This design was run with modified .lib files in place of the original ASAP7 PDK's. Gate delays, capacitances and power were changed (see the excerpt below), so these are not the results of the original ASAP7. The PDK's .lef, .gds and wire RC files are unchanged.

`config.mk`:
```
export PLATFORM = asap7
export DESIGN_NAME = vga_timing_gen
export DESIGN_NICKNAME = d
export VERILOG_FILES = /design/src/rtl/vga_timing_gen.sv
export SDC_FILE = /design/constraint.sdc
export NUM_CORES = 1
export LEC_CHECK = 0
export ABC_AREA = 1
export ABC_CLOCK_PERIOD_IN_PS = 195
export BC_NLDM_LIB_FILES = /design/modified/asap7sc7p5t_AO_RVT_FF_nldm_211120.lib /design/modified/asap7sc7p5t_INVBUF_RVT_FF_nldm_220122.lib /design/modified/asap7sc7p5t_OA_RVT_FF_nldm_211120.lib /design/modified/asap7sc7p5t_SIMPLE_RVT_FF_nldm_211120.lib /design/modified/asap7sc7p5t_SEQ_RVT_FF_nldm_220123.lib
export BUFFER_PORTS_ARGS = -buffer_cell BUFx4_ASAP7_75t_R
export CAP_MARGIN = 20
export CORE_ASPECT_RATIO = 2
export CORE_MARGIN = 1.5
export CORE_UTILIZATION = 47
export CORNER = BC
export DETAILED_ROUTE_END_ITERATION = 6
export PLACE_DENSITY = 0.72
export SYNTH_ARGS = -nofsm -noshare
export SYNTH_HDL_FRONTEND = slang
export SYNTH_SLANG_ARGS = --single-unit
```
`constraint.sdc`:
```
# times in ps, capacitances in fF
create_clock -name CLOCK_50 -period 195 [get_ports CLOCK_50]
set_clock_uncertainty 20 [all_clocks]
set_input_delay 39 -clock CLOCK_50 [delete_from_list [all_inputs] [get_ports CLOCK_50]]
set_output_delay 39 -clock CLOCK_50 [all_outputs]
set_load 0.5 [all_outputs]
```
`src/rtl/vga_timing_gen.sv`:
```
// 640x480@60 raster timing for the Pong renderer: 25 MHz pixel enable from CLOCK_50,
// raster counters, strobes, and a blanked, sync-aligned VGA output register stage.
module vga_timing_gen #(
  parameter logic [9:0] H_ACTIVE     = 10'd640,
  parameter logic [9:0] H_SYNC_START = 10'd660,
  parameter logic [9:0] H_SYNC_END   = 10'd756,
  parameter logic [9:0] H_TOTAL      = 10'd800,
  parameter logic [9:0] V_ACTIVE     = 10'd480,
  parameter logic [9:0] V_SYNC_START = 10'd494,
  parameter logic [9:0] V_SYNC_END   = 10'd495,
  parameter logic [9:0] V_TOTAL      = 10'd525
) (
  input  logic        CLOCK_50,
  input  logic        RESET,
  output logic        pix_en,
  output logic [9:0]  h_count,
  output logic [9:0]  v_count,
  output logic        active,
  output logic        line_start,
  output logic        frame_end,
  input  logic [11:0] rgb_in,
  output logic [3:0]  VGA_R,
  output logic [3:0]  VGA_G,
  output logic [3:0]  VGA_B,
  output logic        VGA_HS,
  output logic        VGA_VS
);

  logic phase;
  logic h_last;
  logic v_last;
  logic hs_raw;
  logic vs_raw;

  // pix_en trails phase by one edge, so the first enable lands on the second edge after reset
  always_ff @(posedge CLOCK_50) begin
    if (RESET) begin
      phase  <= 1'b0;
      pix_en <= 1'b0;
    end else begin
      phase  <= ~phase;
      pix_en <= phase;
    end
  end

  assign h_last = (h_count == H_TOTAL - 10'd1);
  assign v_last = (v_count == V_TOTAL - 10'd1);

  always_ff @(posedge CLOCK_50) begin
    if (RESET) begin
      h_count <= '0;
      v_count <= '0;
    end else if (pix_en) begin
      if (h_last) begin
        h_count <= '0;
        v_count <= v_last ? 10'd0 : v_count + 10'd1;
      end else begin
        h_count <= h_count + 10'd1;
      end
    end
  end

  always_comb begin
    active     = (h_count < H_ACTIVE) && (v_count < V_ACTIVE);
    line_start = pix_en && (h_count == 10'd0);
    frame_end  = pix_en && h_last && v_last;
    hs_raw     = !((h_count >= H_SYNC_START) && (h_count <= H_SYNC_END));
    vs_raw     = !((v_count >= V_SYNC_START) && (v_count <= V_SYNC_END));
  end

  // colour and syncs share one register stage so they stay pixel-aligned at the pins
  always_ff @(posedge CLOCK_50) begin
    if (RESET) begin
      VGA_R  <= '0;
      VGA_G  <= '0;
      VGA_B  <= '0;
      VGA_HS <= 1'b1;
      VGA_VS <= 1'b1;
    end else if (pix_en) begin
      VGA_R  <= active ? rgb_in[11:8] : 4'd0;
      VGA_G  <= active ? rgb_in[7:4]  : 4'd0;
      VGA_B  <= active ? rgb_in[3:0]  : 4'd0;
      VGA_HS <= hs_raw;
      VGA_VS <= vs_raw;
    end
  end

endmodule

```
`asap7_excerpts/config.mk`:
```
# Excerpt of asap7/config.mk
# The design's config.mk overrides what is set with ?=.
export DONT_USE_CELLS          = *x1p*_ASAP7* *xp*_ASAP7*
export DONT_USE_CELLS          += SDF* ICG*
export MIN_ROUTING_LAYER       ?= M2
export MIN_CLK_ROUTING_LAYER   ?= M4
export MAX_ROUTING_LAYER       ?= M7
```
`asap7_excerpts/tech.lef`:
```
# Excerpt of asap7/lef/asap7_tech_1x_201209.lef
LAYER M2
  TYPE ROUTING ;
  DIRECTION HORIZONTAL ;
  WIDTH 0.018 ;
  PITCH 0.045 0.036 ;
END M2
LAYER M3
  TYPE ROUTING ;
  DIRECTION VERTICAL ;
  PITCH 0.036 ;
  WIDTH 0.018 ;
END M3
LAYER M4
  TYPE ROUTING ;
  DIRECTION HORIZONTAL ;
  PITCH 0.048 ;
  WIDTH 0.024 ;
END M4
LAYER M5
  TYPE ROUTING ;
  DIRECTION VERTICAL ;
  PITCH 0.048 ;
  WIDTH 0.024 ;
END M5
LAYER M6
  TYPE ROUTING ;
  DIRECTION HORIZONTAL ;
  PITCH 0.064 ;
  WIDTH 0.032 ;
END M6
LAYER M7
  TYPE ROUTING ;
  DIRECTION VERTICAL ;
  PITCH 0.064 ;
  WIDTH 0.032 ;
  TYPE ROUTING ;
  DIRECTION VERTICAL ;
END M7
# Excerpt of asap7/lef/asap7sc7p5t_28_R_1x_220121a.lef
SITE asap7sc7p5t
  CLASS CORE ;
  SIZE 0.054 BY 0.270 ;
END asap7sc7p5t
```
`asap7_excerpts/setRC.tcl`:
```
# Excerpt of asap7/setRC.tcl
# kohm/um and fF/um, for estimates until the routed wires are extracted.
set_layer_rc -layer M2 -resistance 4.62311E-02 -capacitance 1.84542E-01
set_layer_rc -layer M3 -resistance 3.63251E-02 -capacitance 1.53955E-01
set_layer_rc -layer M4 -resistance 2.03083E-02 -capacitance 1.89434E-01
set_layer_rc -layer M5 -resistance 1.93005E-02 -capacitance 1.71593E-01
set_layer_rc -layer M6 -resistance 1.18619E-02 -capacitance 1.76146E-01
set_layer_rc -layer M7 -resistance 1.25311E-02 -capacitance 1.47030E-01
set_wire_rc -signal -resistance 3.23151E-02 -capacitance 1.73323E-01
set_wire_rc -clock -resistance 5.13971E-02 -capacitance 1.44549E-01
```
`asap7_excerpts/modified/cells.lib`:
```
/* Modified .lib (not the original ASAP7 values) */
/* An excerpt, not the whole library; the values are the modified ones that the flow read. Cells:
   for some kinds of gate, the type with the most total area after synthesis of run 1. It also
   covers part of the worst setup path after layout of run 1. Delay tables are given for some arcs
   of that path, cut to the rows and columns near its slews and loads. Further tables are examples,
   with their first few index points only. Units and nominal conditions, the same in each file, are
   given once. Everything else is left out. */
/* /design/modified/asap7sc7p5t_AO_RVT_FF_nldm_211120.lib (modified) */
library (asap7sc7p5t_AO_RVT_FF_nldm_211120) {
  delay_model : table_lookup;
  capacitive_load_unit (1,ff);
  leakage_power_unit : "1pW";
  time_unit : "1ps";
  voltage_unit : "1V";
  input_threshold_pct_fall : 50;
  input_threshold_pct_rise : 50;
  nom_voltage : 0.77;
  output_threshold_pct_fall : 50;
  output_threshold_pct_rise : 50;
  slew_lower_threshold_pct_fall : 10;
  slew_lower_threshold_pct_rise : 10;
  slew_upper_threshold_pct_fall : 90;
  slew_upper_threshold_pct_rise : 90;
  lu_table_template (delay_template_7x7_x1) {
    variable_1 : input_net_transition;
    variable_2 : total_output_net_capacitance;
  }
  cell (AOI21x1_ASAP7_75t_R) {
    area : 0.11664;
    leakage_power () {
      value : 41.2042;
    }
    pin (Y) {
      direction : output;
      function : "(!A1 * !B) + (!A2 * !B)";
      max_capacitance : 23.04;
      timing () {
        related_pin : "A1";
        timing_sense : negative_unate;
        timing_type : combinational;
        cell_rise (delay_template_7x7_x1) {
          index_1 ("5, 10");
          index_2 ("0.36, 0.72");
          values ( \
            "5.07292, 5.95371", \
            "5.8721, 6.85127" \
          );
        }
      }
    }
    pin (A1) {
      direction : input;
      capacitance : 1.04142;
      rise_capacitance : 1.02756;
      fall_capacitance : 1.04142;
    }
    pin (A2) {
      direction : input;
      capacitance : 0.915407;
      rise_capacitance : 0.914626;
      fall_capacitance : 0.915407;
    }
    pin (B) {
      direction : input;
      capacitance : 1.04296;
      rise_capacitance : 1.04296;
      fall_capacitance : 1.04087;
    }
  }
}
/* /design/modified/asap7sc7p5t_INVBUF_RVT_FF_nldm_220122.lib (modified) */
library (asap7sc7p5t_INVBUF_RVT_FF_nldm_211120) {
  lu_table_template (delay_template_7x7_x1) {
    variable_1 : input_net_transition;
    variable_2 : total_output_net_capacitance;
  }
  cell (BUFx2_ASAP7_75t_R) {
    area : 0.0729;
    leakage_power () {
      value : 65.2339;
    }
    pin (Y) {
      direction : output;
      function : "A";
      max_capacitance : 92.16;
    }
    pin (A) {
      direction : input;
      capacitance : 0.68668;
      rise_capacitance : 0.68668;
      fall_capacitance : 0.68628;
    }
  }
  cell (BUFx4_ASAP7_75t_R) {
    area : 0.10206;
    pin (Y) {
      direction : output;
      function : "A";
      max_capacitance : 184.32;
      timing () {
        related_pin : "A";
        timing_sense : positive_unate;
        timing_type : combinational;
        cell_fall (delay_template_7x7_x1) {
          index_1 ("5, 10");
          index_2 ("2.88, 5.76");
          values ( \
            "10.2315, 11.6167", \
            "11.0446, 12.4551" \
          );
        }
      }
    }
    pin (A) {
      direction : input;
      capacitance : 0.69254;
      rise_capacitance : 0.69254;
      fall_capacitance : 0.691972;
    }
  }
  cell (INVx1_ASAP7_75t_R) {
    area : 0.04374;
    leakage_power () {
      value : 29.0284;
    }
    pin (Y) {
      direction : output;
      function : "!A";
      max_capacitance : 46.08;
    }
    pin (A) {
      direction : input;
      capacitance : 0.567484;
      rise_capacitance : 0.567453;
      fall_capacitance : 0.567484;
    }
  }
  cell (INVx3_ASAP7_75t_R) {
    area : 0.0729;
    pin (Y) {
      direction : output;
      function : "!A";
      max_capacitance : 92.16;
      timing () {
        related_pin : "A";
        timing_sense : negative_unate;
        timing_type : combinational;
        cell_fall (delay_template_7x7_x1) {
          index_1 ("20, 40, 80");
          index_2 ("11.52, 23.04, 46.08");
          values ( \
            "16.5451, 25.3956, 42.9842", \
            "21.4987, 31.859, 49.2514", \
            "27.8658, 41.4994, 62.1976" \
          );
        }
      }
    }
    pin (A) {
      direction : input;
      capacitance : 1.62634;
      rise_capacitance : 1.6257;
      fall_capacitance : 1.62634;
    }
  }
}
/* /design/modified/asap7sc7p5t_OA_RVT_FF_nldm_211120.lib (modified) */
library (asap7sc7p5t_OA_RVT_FF_nldm_211120) {
  lu_table_template (delay_template_7x7_x1) {
    variable_1 : input_net_transition;
    variable_2 : total_output_net_capacitance;
  }
  cell (OAI21x1_ASAP7_75t_R) {
    area : 0.11664;
    leakage_power () {
      value : 44.8716;
    }
    pin (Y) {
      direction : output;
      function : "(!A1 * !A2) + (!B)";
      max_capacitance : 46.08;
      timing () {
        related_pin : "A1";
        timing_sense : negative_unate;
        timing_type : combinational;
        cell_rise (delay_template_7x7_x1) {
          index_1 ("5, 10");
          index_2 ("0.72, 1.44");
          values ( \
            "6.48048, 8.10903", \
            "7.76009, 9.36309" \
          );
        }
      }
    }
    pin (A1) {
      direction : input;
      capacitance : 1.53662;
      rise_capacitance : 1.53662;
      fall_capacitance : 1.5189;
    }
    pin (A2) {
      direction : input;
      capacitance : 1.33786;
      rise_capacitance : 1.33624;
      fall_capacitance : 1.33786;
    }
    pin (B) {
      direction : input;
      capacitance : 1.70982;
      rise_capacitance : 1.70905;
      fall_capacitance : 1.70982;
    }
  }
}
/* /design/modified/asap7sc7p5t_SIMPLE_RVT_FF_nldm_211120.lib (modified) */
library (asap7sc7p5t_SIMPLE_RVT_FF_nldm_250407) {
  lu_table_template (delay_template_7x7) {
    variable_1 : input_net_transition;
    variable_2 : total_output_net_capacitance;
  }
  power_lut_template (power_template_7x7) {
    variable_1 : input_transition_time;
    variable_2 : total_output_net_capacitance;
  }
  cell (AND2x2_ASAP7_75t_R) {
    area : 0.08748;
    cell_leakage_power : 87.7339;
    leakage_power () {
      value : 87.7339;
    }
    pin (Y) {
      direction : output;
      function : "(A * B)";
      max_capacitance : 92.16;
    }
    pin (A) {
      direction : input;
      capacitance : 0.480698;
      rise_capacitance : 0.480698;
      fall_capacitance : 0.471101;
    }
    pin (B) {
      direction : input;
      capacitance : 0.490459;
      rise_capacitance : 0.489718;
      fall_capacitance : 0.490459;
    }
  }
  cell (AND4x1_ASAP7_75t_R) {
    area : 0.10206;
    pin (Y) {
      direction : output;
      function : "(A * B * C * D)";
      max_capacitance : 46.08;
      timing () {
        related_pin : "A";
        timing_sense : positive_unate;
        timing_type : combinational;
        cell_fall (delay_template_7x7) {
          index_1 ("5, 10");
          index_2 ("0.72, 1.44");
          values ( \
            "7.26425, 8.60454", \
            "8.41071, 9.75205" \
          );
        }
      }
    }
    pin (A) {
      direction : input;
      capacitance : 0.558952;
      rise_capacitance : 0.55793;
      fall_capacitance : 0.558952;
    }
    pin (B) {
      direction : input;
      capacitance : 0.52178;
      rise_capacitance : 0.52178;
      fall_capacitance : 0.512819;
    }
    pin (C) {
      direction : input;
      capacitance : 0.520294;
      rise_capacitance : 0.520294;
      fall_capacitance : 0.510537;
    }
    pin (D) {
      direction : input;
      capacitance : 0.535548;
      rise_capacitance : 0.535548;
      fall_capacitance : 0.525171;
    }
  }
  cell (NAND2x1_ASAP7_75t_R) {
    area : 0.08748;
    cell_leakage_power : 35.7812;
    leakage_power () {
      value : 35.7812;
    }
    pin (Y) {
      direction : output;
      function : "(!A) + (!B)";
      max_capacitance : 46.08;
      internal_power () {
        related_pin : "B";
        rise_power (power_template_7x7) {
          index_1 ("5, 10");
          index_2 ("0.72, 1.44");
          values ( \
            "0.217553, 0.237856", \
            "0.198421, 0.216036" \
          );
        }
      }
    }
    pin (A) {
      direction : input;
      capacitance : 1.08977;
      rise_capacitance : 1.08977;
      fall_capacitance : 1.05576;
    }
    pin (B) {
      direction : input;
      capacitance : 1.09136;
      rise_capacitance : 1.08973;
      fall_capacitance : 1.09136;
    }
  }
  cell (NAND3x2_ASAP7_75t_R) {
    area : 0.2916;
    pin (Y) {
      direction : output;
      function : "(!A) + (!B) + (!C)";
      max_capacitance : 92.16;
      timing () {
        related_pin : "C";
        timing_sense : negative_unate;
        timing_type : combinational;
        cell_rise (delay_template_7x7) {
          index_1 ("10, 20, 40, 80");
          index_2 ("5.76, 11.52, 23.04");
          values ( \
            "10.9254, 15.5155, 24.5333", \
            "12.9184, 17.517, 26.5483", \
            "16.8193, 21.5852, 30.6322", \
            "22.741, 28.8433, 38.8153" \
          );
        }
      }
    }
    pin (A) {
      direction : input;
      capacitance : 2.92001;
      rise_capacitance : 2.90977;
      fall_capacitance : 2.92001;
    }
    pin (B) {
      direction : input;
      capacitance : 2.84915;
      rise_capacitance : 2.84915;
      fall_capacitance : 2.75848;
    }
    pin (C) {
      direction : input;
      capacitance : 2.64347;
      rise_capacitance : 2.64347;
      fall_capacitance : 2.54523;
    }
  }
  cell (NOR2x1_ASAP7_75t_R) {
    area : 0.08748;
    cell_leakage_power : 30.2761;
    leakage_power () {
      value : 30.2761;
    }
    pin (Y) {
      direction : output;
      function : "(!A * !B)";
      max_capacitance : 46.08;
      internal_power () {
        related_pin : "B";
        rise_power (power_template_7x7) {
          index_1 ("5, 10, 20");
          index_2 ("0.72, 1.44");
          values ( \
            "0.734299, 0.751269", \
            "0.715432, 0.729505", \
            "0.712098, 0.719238" \
          );
        }
      }
    }
    pin (A) {
      direction : input;
      capacitance : 1.00228;
      rise_capacitance : 0.96853;
      fall_capacitance : 1.00228;
    }
    pin (B) {
      direction : input;
      capacitance : 1.01585;
      rise_capacitance : 1.01585;
      fall_capacitance : 1.01405;
    }
  }
  cell (NOR2x2_ASAP7_75t_R) {
    area : 0.1458;
    pin (Y) {
      direction : output;
      function : "(!A * !B)";
      max_capacitance : 92.16;
      timing () {
        related_pin : "A";
        timing_sense : negative_unate;
        timing_type : combinational;
        cell_fall (delay_template_7x7) {
          index_1 ("20, 40");
          index_2 ("1.44, 2.88");
          values ( \
            "6.85798, 8.3328", \
            "8.8176, 10.7574" \
          );
        }
      }
    }
    pin (A) {
      direction : input;
      capacitance : 1.93965;
      rise_capacitance : 1.87568;
      fall_capacitance : 1.93965;
    }
    pin (B) {
      direction : input;
      capacitance : 2.04845;
      rise_capacitance : 2.04845;
      fall_capacitance : 2.04457;
    }
  }
  cell (OR2x2_ASAP7_75t_R) {
    area : 0.08748;
    cell_leakage_power : 81.1672;
    leakage_power () {
      value : 81.1672;
    }
    pin (Y) {
      direction : output;
      function : "(A) + (B)";
      max_capacitance : 92.16;
      timing () {
        related_pin : "A";
        timing_sense : positive_unate;
        timing_type : combinational;
        cell_rise (delay_template_7x7) {
          index_1 ("5, 10");
          index_2 ("1.44, 2.88, 5.76");
          values ( \
            "10.4271, 12.1465, 15.1775", \
            "11.5664, 13.2813, 16.318" \
          );
        }
      }
    }
    pin (A) {
      direction : input;
      capacitance : 0.528189;
      rise_capacitance : 0.51659;
      fall_capacitance : 0.528189;
    }
    pin (B) {
      direction : input;
      capacitance : 0.526279;
      rise_capacitance : 0.526279;
      fall_capacitance : 0.525753;
    }
  }
  cell (XOR2x2_ASAP7_75t_R) {
    area : 0.16038;
    cell_leakage_power : 105.672;
    leakage_power () {
      value : 105.672;
    }
    pin (Y) {
      direction : output;
      function : "(A * !B) + (!A * B)";
      max_capacitance : 92.16;
      timing () {
        related_pin : "A";
        timing_sense : non_unate;
        timing_type : combinational;
        cell_rise (delay_template_7x7) {
          index_1 ("5, 10, 20");
          index_2 ("1.44, 2.88, 5.76");
          values ( \
            "16.1949, 18.0074, 21.0928", \
            "17.2236, 19.039, 22.1238", \
            "19.0127, 20.8297, 23.9164" \
          );
        }
      }
    }
    pin (A) {
      direction : input;
      capacitance : 0.896243;
      rise_capacitance : 0.826847;
      fall_capacitance : 0.896243;
    }
    pin (B) {
      direction : input;
      capacitance : 0.973566;
      rise_capacitance : 0.973566;
      fall_capacitance : 0.96768;
    }
  }
}
/* /design/modified/asap7sc7p5t_SEQ_RVT_FF_nldm_220123.lib (modified) */
library (asap7sc7p5t_SEQ_RVT_FF_nldm_220123) {
  lu_table_template (delay_template_7x7) {
    variable_1 : input_net_transition;
    variable_2 : total_output_net_capacitance;
  }
  power_lut_template (passive_power_template_7x1) {
    variable_1 : input_transition_time;
  }
  cell (DFFHQNx1_ASAP7_75t_R) {
    area : 0.2916;
    leakage_power () {
      value : 117.544;
    }
    pin (QN) {
      direction : output;
      function : "IQN";
      max_capacitance : 46.08;
      timing () {
        related_pin : "CLK";
        timing_sense : non_unate;
        timing_type : rising_edge;
        cell_rise (delay_template_7x7) {
          index_1 ("5, 10");
          index_2 ("0.72, 1.44, 2.88");
          values ( \
            "28.6917, 31.5233, 36.153", \
            "30.0286, 32.8264, 37.4614" \
          );
        }
      }
    }
    pin (CLK) {
      direction : input;
      capacitance : 0.574211;
      rise_capacitance : 0.569194;
      fall_capacitance : 0.574211;
      internal_power () {
        when : "(!D * !QN)";
        fall_power (passive_power_template_7x1) {
          index_1 ("5, 10");
          values ( \
            "1.01461, 1.00642" \
          );
        }
      }
    }
    pin (D) {
      direction : input;
      capacitance : 0.683485;
      rise_capacitance : 0.683485;
      fall_capacitance : 0.681182;
    }
    ff (IQN,IQNN) {
      clocked_on : "CLK";
      next_state : "!D";
    }
  }
}
```
(results with the modified .lib)
; ---- After elaboration in Yosys (flattened, before gate mapping)
; Cells that the tools add are included.
[totals]
register_bits = 36
inputBits = 14
out_inout_bits = 38
word_cells = 35
[op_classes]
n_addsub = 2
magnitude_cmp = 6
eq_ne = 2
n_mux = 5
bitwise_logic = 1
reduce_logical = 10
[op_table]
columns = op, count
row1 = $add 10x1->10 const B, 2
row2 = $eq 10x10->1 const B, 2
row3 = $mux 10, 2
row4 = $mux 4, 3
row5 = $ge 10x10->1 const B, 1
row6 = $ge 10x9->1 const B, 1
row7 = $le 10x10->1 const B, 1
row8 = $le 10x9->1 const B, 1
row9 = $logic_not 10->1, 1
row10 = $lt 10x10->1 const B, 1
row11 = $lt 10x9->1 const B, 1
row12 = $logic_and 1x1->1, 6
row13 = $logic_not 1->1, 2
row14 = $reduce_and 2->1, 1
row15 = $not 1->1, 1

; ---- Logic depth before layout (Yosys ltp)
; Gate-level depths: netlist of run 1.
[depth]
depth_word = 3
depth_mapped = 8
mapped_depth_nobuf = 8

; ---- Worst setup path after synthesis of run 1
; OpenSTA, ideal clock, no wires.
[synth_timing]
kind = register to output
start = reg h_count[7]
end = out frame_end
arrival_ps = 90.9
required_ps = 136.0
setup_slack_ps = 45.1
stages_incl_launch_ff = 7
path_buffers = 1
path_cell_list = DFFHQNx1 -> INVx5 -> NOR2x2 -> NAND3x2 -> NOR2x2 -> BUFx6f -> AND4x1
[synth_via]
elab_chain_cells = 3
[synth_lines]
columns = element, line_no
row1 = from (decl), 16  ; output logic [9:0] h_count,
row2 = from (signal assigned), 58  ; h_count <= h_count + 10'd1;
row3 = $eq 10x10->1, 46  ; assign h_last = (h_count == H_TOTAL - 10'd1);
row4 = $logic_and 1x1->1 (2 in series), 66  ; frame_end = pix_en && h_last && v_last;
row5 = to (decl), 20  ; output logic frame_end,
; Every way passes these cells.

; ---- Worst setup path in the final report of run 1
[layout_timing]
start = reg pix_en
end = out frame_end
[layout_via]
elab_chain_cells = 2
[layout_lines]
columns = element, line_no
row1 = from (decl), 15  ; output logic pix_en,
row2 = from (signal assigned), 42  ; pix_en <= phase;
row3 = $logic_and 1x1->1 (2 in series), 66
; Every way passes these cells.

; ---- Cells and area after synthesis of run 1, for the excerpt's cell types
[synth_cells_by_type]
columns = lib_cell, count, area_um2
row1 = DFFHQNx1, 36, 10.498
row2 = NAND2x1, 32, 2.799
row3 = NOR2x1, 23, 2.012
row4 = AOI21x1, 17, 1.983
row5 = INVx1, 28, 1.225
row6 = AND2x2, 13, 1.137
row7 = NOR2x2, 5, 0.729
row8 = NAND3x2, 2, 0.583
row9 = OAI21x1, 4, 0.467
row10 = BUFx2, 5, 0.364
row11 = AND4x1, 2, 0.204
row12 = XOR2x2, 1, 0.160
row13 = OR2x2, 1, 0.087
row14 = INVx3, 1, 0.073
row15 = other types (19), 63, 7.261
row16 = total, 233, 29.583

; ---- Cell delays on the worst setup path of the routed design of run 1
; With extracted wires. A load is pins plus wire; the timer also models wire resistance, so a delay can differ from the table's value at that load.
[layout_path_start]
kind = register to output
launch_clk_at_ps = 22.4
[layout_path_arcs]
columns = lib_cell, pins, edge_in_out, wire_delay_in_ps, in_slew_ps, load_fF, cell_delay_ps
row1 = DFFHQNx1, CLK->QN, rise->rise, 0.0, 10.0, 2.61, 36.5
row2 = INVx3, A->Y, rise->fall, 0.2, 20.9, 13.68, 16.9
row3 = NAND3x2, C->Y, fall->rise, 2.1, 29.2, 9.44, 17.4
row4 = NOR2x2, A->Y, rise->fall, 1.1, 24.6, 1.97, 7.8
row5 = AND4x1, A->Y, fall->fall, 0.2, 8.4, 0.90, 8.3
row6 = BUFx4, A->Y, fall->fall, 0.1, 5.1, 0.69, 9.2
[layout_path_end]
arrival_ps = 122.2
required_ps = 136.0
setup_slack_ps = 13.8

(results with the modified .lib)
==> results_dict.tcl, run 1 <==
set metrics [dict create \
    yosysWarnings 1 \
    ys_seq_area_share_pct 35.5 \
    post-route-util_pct 61.3 \
    synth_cell_types 33 \
    ctsRootBufferMaster "BUFx4" \
    final_cells 372 \
    period_needed_ps 181 \
    io_buffers 51 \
    placedCellCount 364 \
    irDropWorstVdd_mv 12.2 \
    total_power_uw 740 \
    grt_start_max_net_pins 20 \
    final_cell_area_um2 37.7 \
    antenna_left 0 \
    multi_input_area_um2 16.1 \
    final_cell_mix "BUFx4 (56), DFFHQNx1 (36), NAND2x1 (32)" \
    clkSlewWorstSetupHoldPaths_ps 10 \
    hp-class "primary input to flop" \
    gr-total-overflow 0 \
    worstSetupPathType "flop to output pin" \
    min_to "VGA_B[2]" \
    r2r_slack_ps 51 \
    hold_depth 3 \
    critPathMaxFanout 11 \
    htree_levels 2 \
    track_usage_pct 6.19 \
    wl_um 584 \
    critical_path_arrival_ps 122 \
    maxCapViolCount 0 \
    rr_endpoint "h_count[5]" \
    cts.repair.resized 0 \
    num_vias 1976 \
    drive_above_1_share_pct 38.3 \
    final_common_cell "BUFx4" \
    fp-row-count 41 \
    place.gp.congestion 0.517 \
    syn2layout_area_growth_pct 27.5 \
    drt-pass1-iter-count 4 \
    synthCells 233 \
    post-place-ws_ps 39.4 \
    fmax_mhz 5520 \
    dpl_cell_area_um2 36.8 \
    timing.final.ws_setup_ps 13.8 \
    post-cts-setup-buffer-count 0 \
    startpoint_type "flop" \
    r2r-start "pix_en" \
    grt_pass1_vias 2019 \
    fin_crit_sh_pct 92.9 \
    setup_tns_ps 0 \
    start_util_pct 48.0 \
    n_antenna_cell 0 \
    whs_ps 5.16 \
    end_kind "output pin" \
    ios 52 \
    fillers 351 \
    cts-buffers-inserted 5 \
    synthesis.nets 247 \
    fp.dieArea_um2 122 \
    p_leak_nw 17.0 \
    viasPerCell 5.31 \
    outcome "complete, no violations" \
    synth_seq_cells 36 \
    drtIter0Drc 25 \
    maxSlewHeadroom_pct 87.9 \
    nets 303 \
    fp.dieW_um 8.61 \
    hpwl_um 477 \
    die_y_um 14.2 \
    cts_tree "built" \
    syn-cell-area_um2 29.6 \
    core_um2 61.6 \
    regArea_um2 10.5 \
    final-hold-violation-count 0 \
    grt_pass1_wl_um 960 \
    power_per_cell_area_nw_per_um2 19600 \
    slew_viol_final 0 \
    clk_latency_ps 23 \
    avgRoutedWirePerCell_um 1.57 \
    r2r.worst_path.cells 6 \
    required_ps 136 \
    drc 0 \
    cts.sinks 36 \
    worstMarginPinSlew_ps 38.9 \
    cts_buffer_depth 2 \
    setup_violations 0 \
    rsz0062_at_grt "no" \
    min_from "rgb_in[2]" \
    cts_hold_buf 0 \
    synth_area_per_cell_um2 0.127 \
]
## Yosys cell counts
library cell  count  area share (%)
AND2x2           13             3.8
AND3x1           10             3.0
AND3x2            1            0.34
AND3x4            1            0.69
AND4x1            2            0.69
AO21x1           17             5.0
AO21x2            1            0.34
AOI211x1          2             1.2
AOI21x1          17             6.7
BUFx12f           1            0.89
BUFx2             5             1.2
BUFx6f            2            0.99
DFFHQNx1         36              35
INVx1            28             4.1
INVx2             6             1.2
INVx3             1            0.25
INVx4             1            0.30
INVx5             2            0.69
INVx8             1            0.49
NAND2x1          32             9.5
NAND2x2           4             2.0
NAND3x1           4             2.2
NAND3x2           2             2.0
NOR2x1           23             6.8
NOR2x2            5             2.5
NOR3x1            3             1.6
NOR3x2            2             2.0
OA211x2           1            0.39
OA21x2            3             1.0
OAI21x1           4             1.6
OR2x2             1            0.30
OR3x1             1            0.30
XOR2x2            1            0.54
## layout make-up
class / instances / share of cell area [%]
Clock buffer: 7 / 2.28
Clock inverter: 1 / 0.232
Inverter: 39 / 5.53
Multi-Input combinational cell: 150 / 42.6
Sequential cell: 36 / 27.8
Tap cell: 82 / 6.34
Timing Repair Buffer: 57 / 15.2
## worst max-delay path by stage
stage	to	start	slack, ps
after floorplan	frame_end	h_count[7]	45
final	frame_end	pix_en	14
after global placement	frame_end	pix_en	40
after detailed placement	frame_end	pix_en	39
after CTS	frame_end	pix_en	14
after global routing	frame_end	pix_en	10
## sequential cells by signal (all words and copies together) (netlist names)
| name | cells |
|---|---|
| VGA_VS | 1 |
| v_count | 10 |
| VGA_HS | 1 |
| VGA_G | 4 |
| h_count | 10 |
| VGA_R | 4 |
| phase | 1 |
| pix_en | 1 |
| VGA_B | 4 |
## per-layer routing
| layer | GRT usage [%] | part of all wire (%) | vias to the layer above | wire length (um) |
|---|---|---|---|---|
| M6 | 0 | 0 | 0 | 0 |
| M5 | 2.28 | 2.7 | 0 | 16 |
| M1 | - | - | 835 | - |
| M2 | 10.5 | 33 | 1020 | 192 |
| M3 | 13.9 | 54 | 96 | 317 |
| M4 | 3.29 | 9.9 | 25 | 58 |
| M7 | 0 | 0 | - | 0 |
## power by group
group / internal (mW) / switching [mW]
combinational: 0.0443 / 0.0282
sequential: 0.403 / 0.00519
clock: 0.152 / 0.107
total: 0.599 / 0.141
## worst max-delay path, stage by stage, from the launching register on
cell and delay [ps]:
DFFHQNx1 37, INVx3 17, NAND3x2 17, NOR2x2 8, AND4x1 8, BUFx4 9
## logic make-up after synthesis
kind of cell,after synthesis,share of synthesized area (%)
buf+inv,47,10.2
compound gates,45,16.3
simple gates,104,37.6
flops,36,35.5
xor+xnor,1,0.542
(Power assumes the default switching activity.)
==> run 2: changes to the inputs <==
--- a/config.mk
+++ b/config.mk
@@ -12,5 +12,5 @@
 export CAP_MARGIN = 20
 export CORE_ASPECT_RATIO = 2
-export CORE_MARGIN = 1.5
+export CORE_MARGIN = 1.2
 export CORE_UTILIZATION = 47
 export CORNER = BC
--- a/constraint.sdc
+++ b/constraint.sdc
@@ -4,3 +4,3 @@
 set_input_delay 39 -clock CLOCK_50 [delete_from_list [all_inputs] [get_ports CLOCK_50]]
 set_output_delay 39 -clock CLOCK_50 [all_outputs]
-set_load 0.5 [all_outputs]
+set_load 1 [all_outputs]
(results with the modified .lib)
==> run 2 against run 1 <==
Net effect: first-iteration DRC count fell by 36%; utilization is 0.95 points higher; combinational power rose by 2%; critical endpoint unchanged; register-to-register slack better by 3 ps; largest power group unchanged; highest routed layer unchanged; flip-flop and latch count is the same; non-clock buffer count fell by 1; final cell count is 0.81% lower; largest cell class unchanged; via count down 3.7%; sequential share of layout area is 0.34 points higher; worst hold slack improved by 0.092 ps.
==> results_dict.tcl, run 2 (synthesis results as in run 1) <==
set metrics [dict create \
    outcome "complete, no violations" \
    critical_path_arrival_ps 130 \
    p_leak_nw 16.8 \
    clkSlewWorstSetupHoldPaths_ps 10 \
    fp.dieW_um 8.01 \
    p_int_uw 542 \
    setup_violations 0 \
    clk_latency_ps 22 \
    combPwrFrac_pct 10.8 \
    cts-buffers-inserted 5 \
    hpwl_um 460 \
    pwr-share-seq_pct 60.0 \
    required_ps 136 \
    power_per_cell_area_nw_per_um2 18200 \
    total_power_uw 681 \
    p_sw_uw 139 \
    maxSlewHeadroom_pct 87.7 \
    whs_ps 5.25 \
    hp-class "primary input to flop" \
    multi_input_area_um2 16.1 \
    drive_above_1_share_pct 38.4 \
    setup_tns_ps 0 \
    drc 0 \
    final_common_cell "BUFx4" \
    rr_endpoint "h_count[9]" \
    crit_path_start "h_count[7]" \
    ctsRootBufferMaster "BUFx4" \
    wl_um 551 \
    post-route-util_pct 62.2 \
    slew_viol_final 0 \
    track_usage_pct 6.64 \
    die_y_um 13.6 \
    routed-wl-m3_um 290 \
    grt_pass1_vias 2025 \
    post-place-ws_ps 27.3 \
    timing.final.ws_setup_ps 6.21 \
    startpoint_type "flop" \
    fp.dieArea_um2 109 \
    final_cell_mix "BUFx4 (56), DFFHQNx1 (34), NAND2x1 (32)" \
    end_kind "output pin" \
    maxCapViolCount 0 \
    nets 302 \
    syn2layout_area_growth_pct 26.4 \
    irDropWorstVdd_mv 8.82 \
    num_vias 1902 \
    fp-row-count 40 \
    clkPwrFrac_pct 29.2 \
    place.gp.congestion 0.483 \
    swShare_pct 20.3 \
    final-hold-violation-count 0 \
    r2r.worst_path.cells 8 \
    regArea_um2 10.5 \
    cts_tree "built" \
    htree_levels 2 \
    antenna_left 0 \
    hold_depth 3 \
    drtIter0Drc 16 \
    final_cells 369 \
    start_util_pct 49.2 \
    period_needed_ps 189 \
    drt-pass1-iter-count 3 \
    grt_pass1_wl_um 931 \
    core_um2 60.1 \
    fmax_mhz 5300 \
    final_cell_area_um2 37.4 \
    ios 52 \
    m4RoutedLength_um 44 \
    cts.sinks 36 \
    viasPerCell 5.15 \
    gr-total-overflow 0 \
    r2r-start "h_count[4]" \
    min_to "VGA_B[2]" \
    fin_crit_sh_pct 96.8 \
    grt_start_max_net_pins 22 \
    worstMarginPinSlew_ps 39.3 \
    wl_m2_um 192 \
    avgRoutedWirePerCell_um 1.49 \
    critPathMaxFanout 11 \
    cts_buffer_depth 2 \
    io_buffers 51 \
    dpl_cell_area_um2 36.6 \
    rsz0062_at_grt "no" \
    fillers 344 \
    r2r_slack_ps 54 \
    worstSetupPathType "flop to output pin" \
    min_from "rgb_in[2]" \
    reg.largest.list "h_count x10, v_count x10" \
    placedCellCount 361 \
    n_antenna_cell 0 \
]
[run 2: changes by cell type in the layout (fill, tap and decap cells not counted), sizes merged]
cell  change
BUF       -3
INV       +2
[run 2: cell type report]
class	instances	share of cell area, %
multi-input cells	150	43.0
inverters	39	5.58
clock buffers	5	1.37
clock inverters	3	0.546
flip-flops and latches	36	28.2
repair buffers	56	15.1
well taps	80	6.24
[run 2: timing repair]
action                     4_1_cts  5_1_grt
setup buffers                    0        0
hold buffers                     0        0
gates resized for setup          0        2
setup endpoints to repair        0        1
[run 2: critical path: stages (launching register included)]
cell and delay (ps):
DFFHQNx2 44, INVx5 8, NOR2x2 6, NAND3x2 6, NOR2x2 14, AND4x1 17, BUFx4 9
[run 2: worst max path at each step]
| stage | slack [ps] | cells after the start | endpoint |
|---|---|---|---|
| floorplan | 43 | 6 | frame_end |
| global placement | 28 | 6 | frame_end |
| detailed placement | 27 | 6 | frame_end |
| CTS | 2 | 6 | frame_end |
| global route | 0.4 | 5 | frame_end |
| finish | 6 | 6 | frame_end |
[run 2: power groups by stage]
stage               sequential (mW)  combinational (mW)  clock [mW]
floorplan                     0.418              0.0380           0
global placement              0.418              0.0743           0
detailed placement            0.418              0.0745           0
CTS                           0.409              0.0747       0.202
global route                  0.408              0.0770       0.209
finish                        0.409              0.0736       0.199
[run 2: per-layer routing]
layer  share of wire [%]  vias up  global-route usage (%)
M7                     0        -                       0
M6                     0        0                       0
M5                   4.2        0                    2.90
M4                   8.0       23                    3.29
M3                    53       63                    14.8
M2                    35      983                    11.3
M1                     -      833                       -
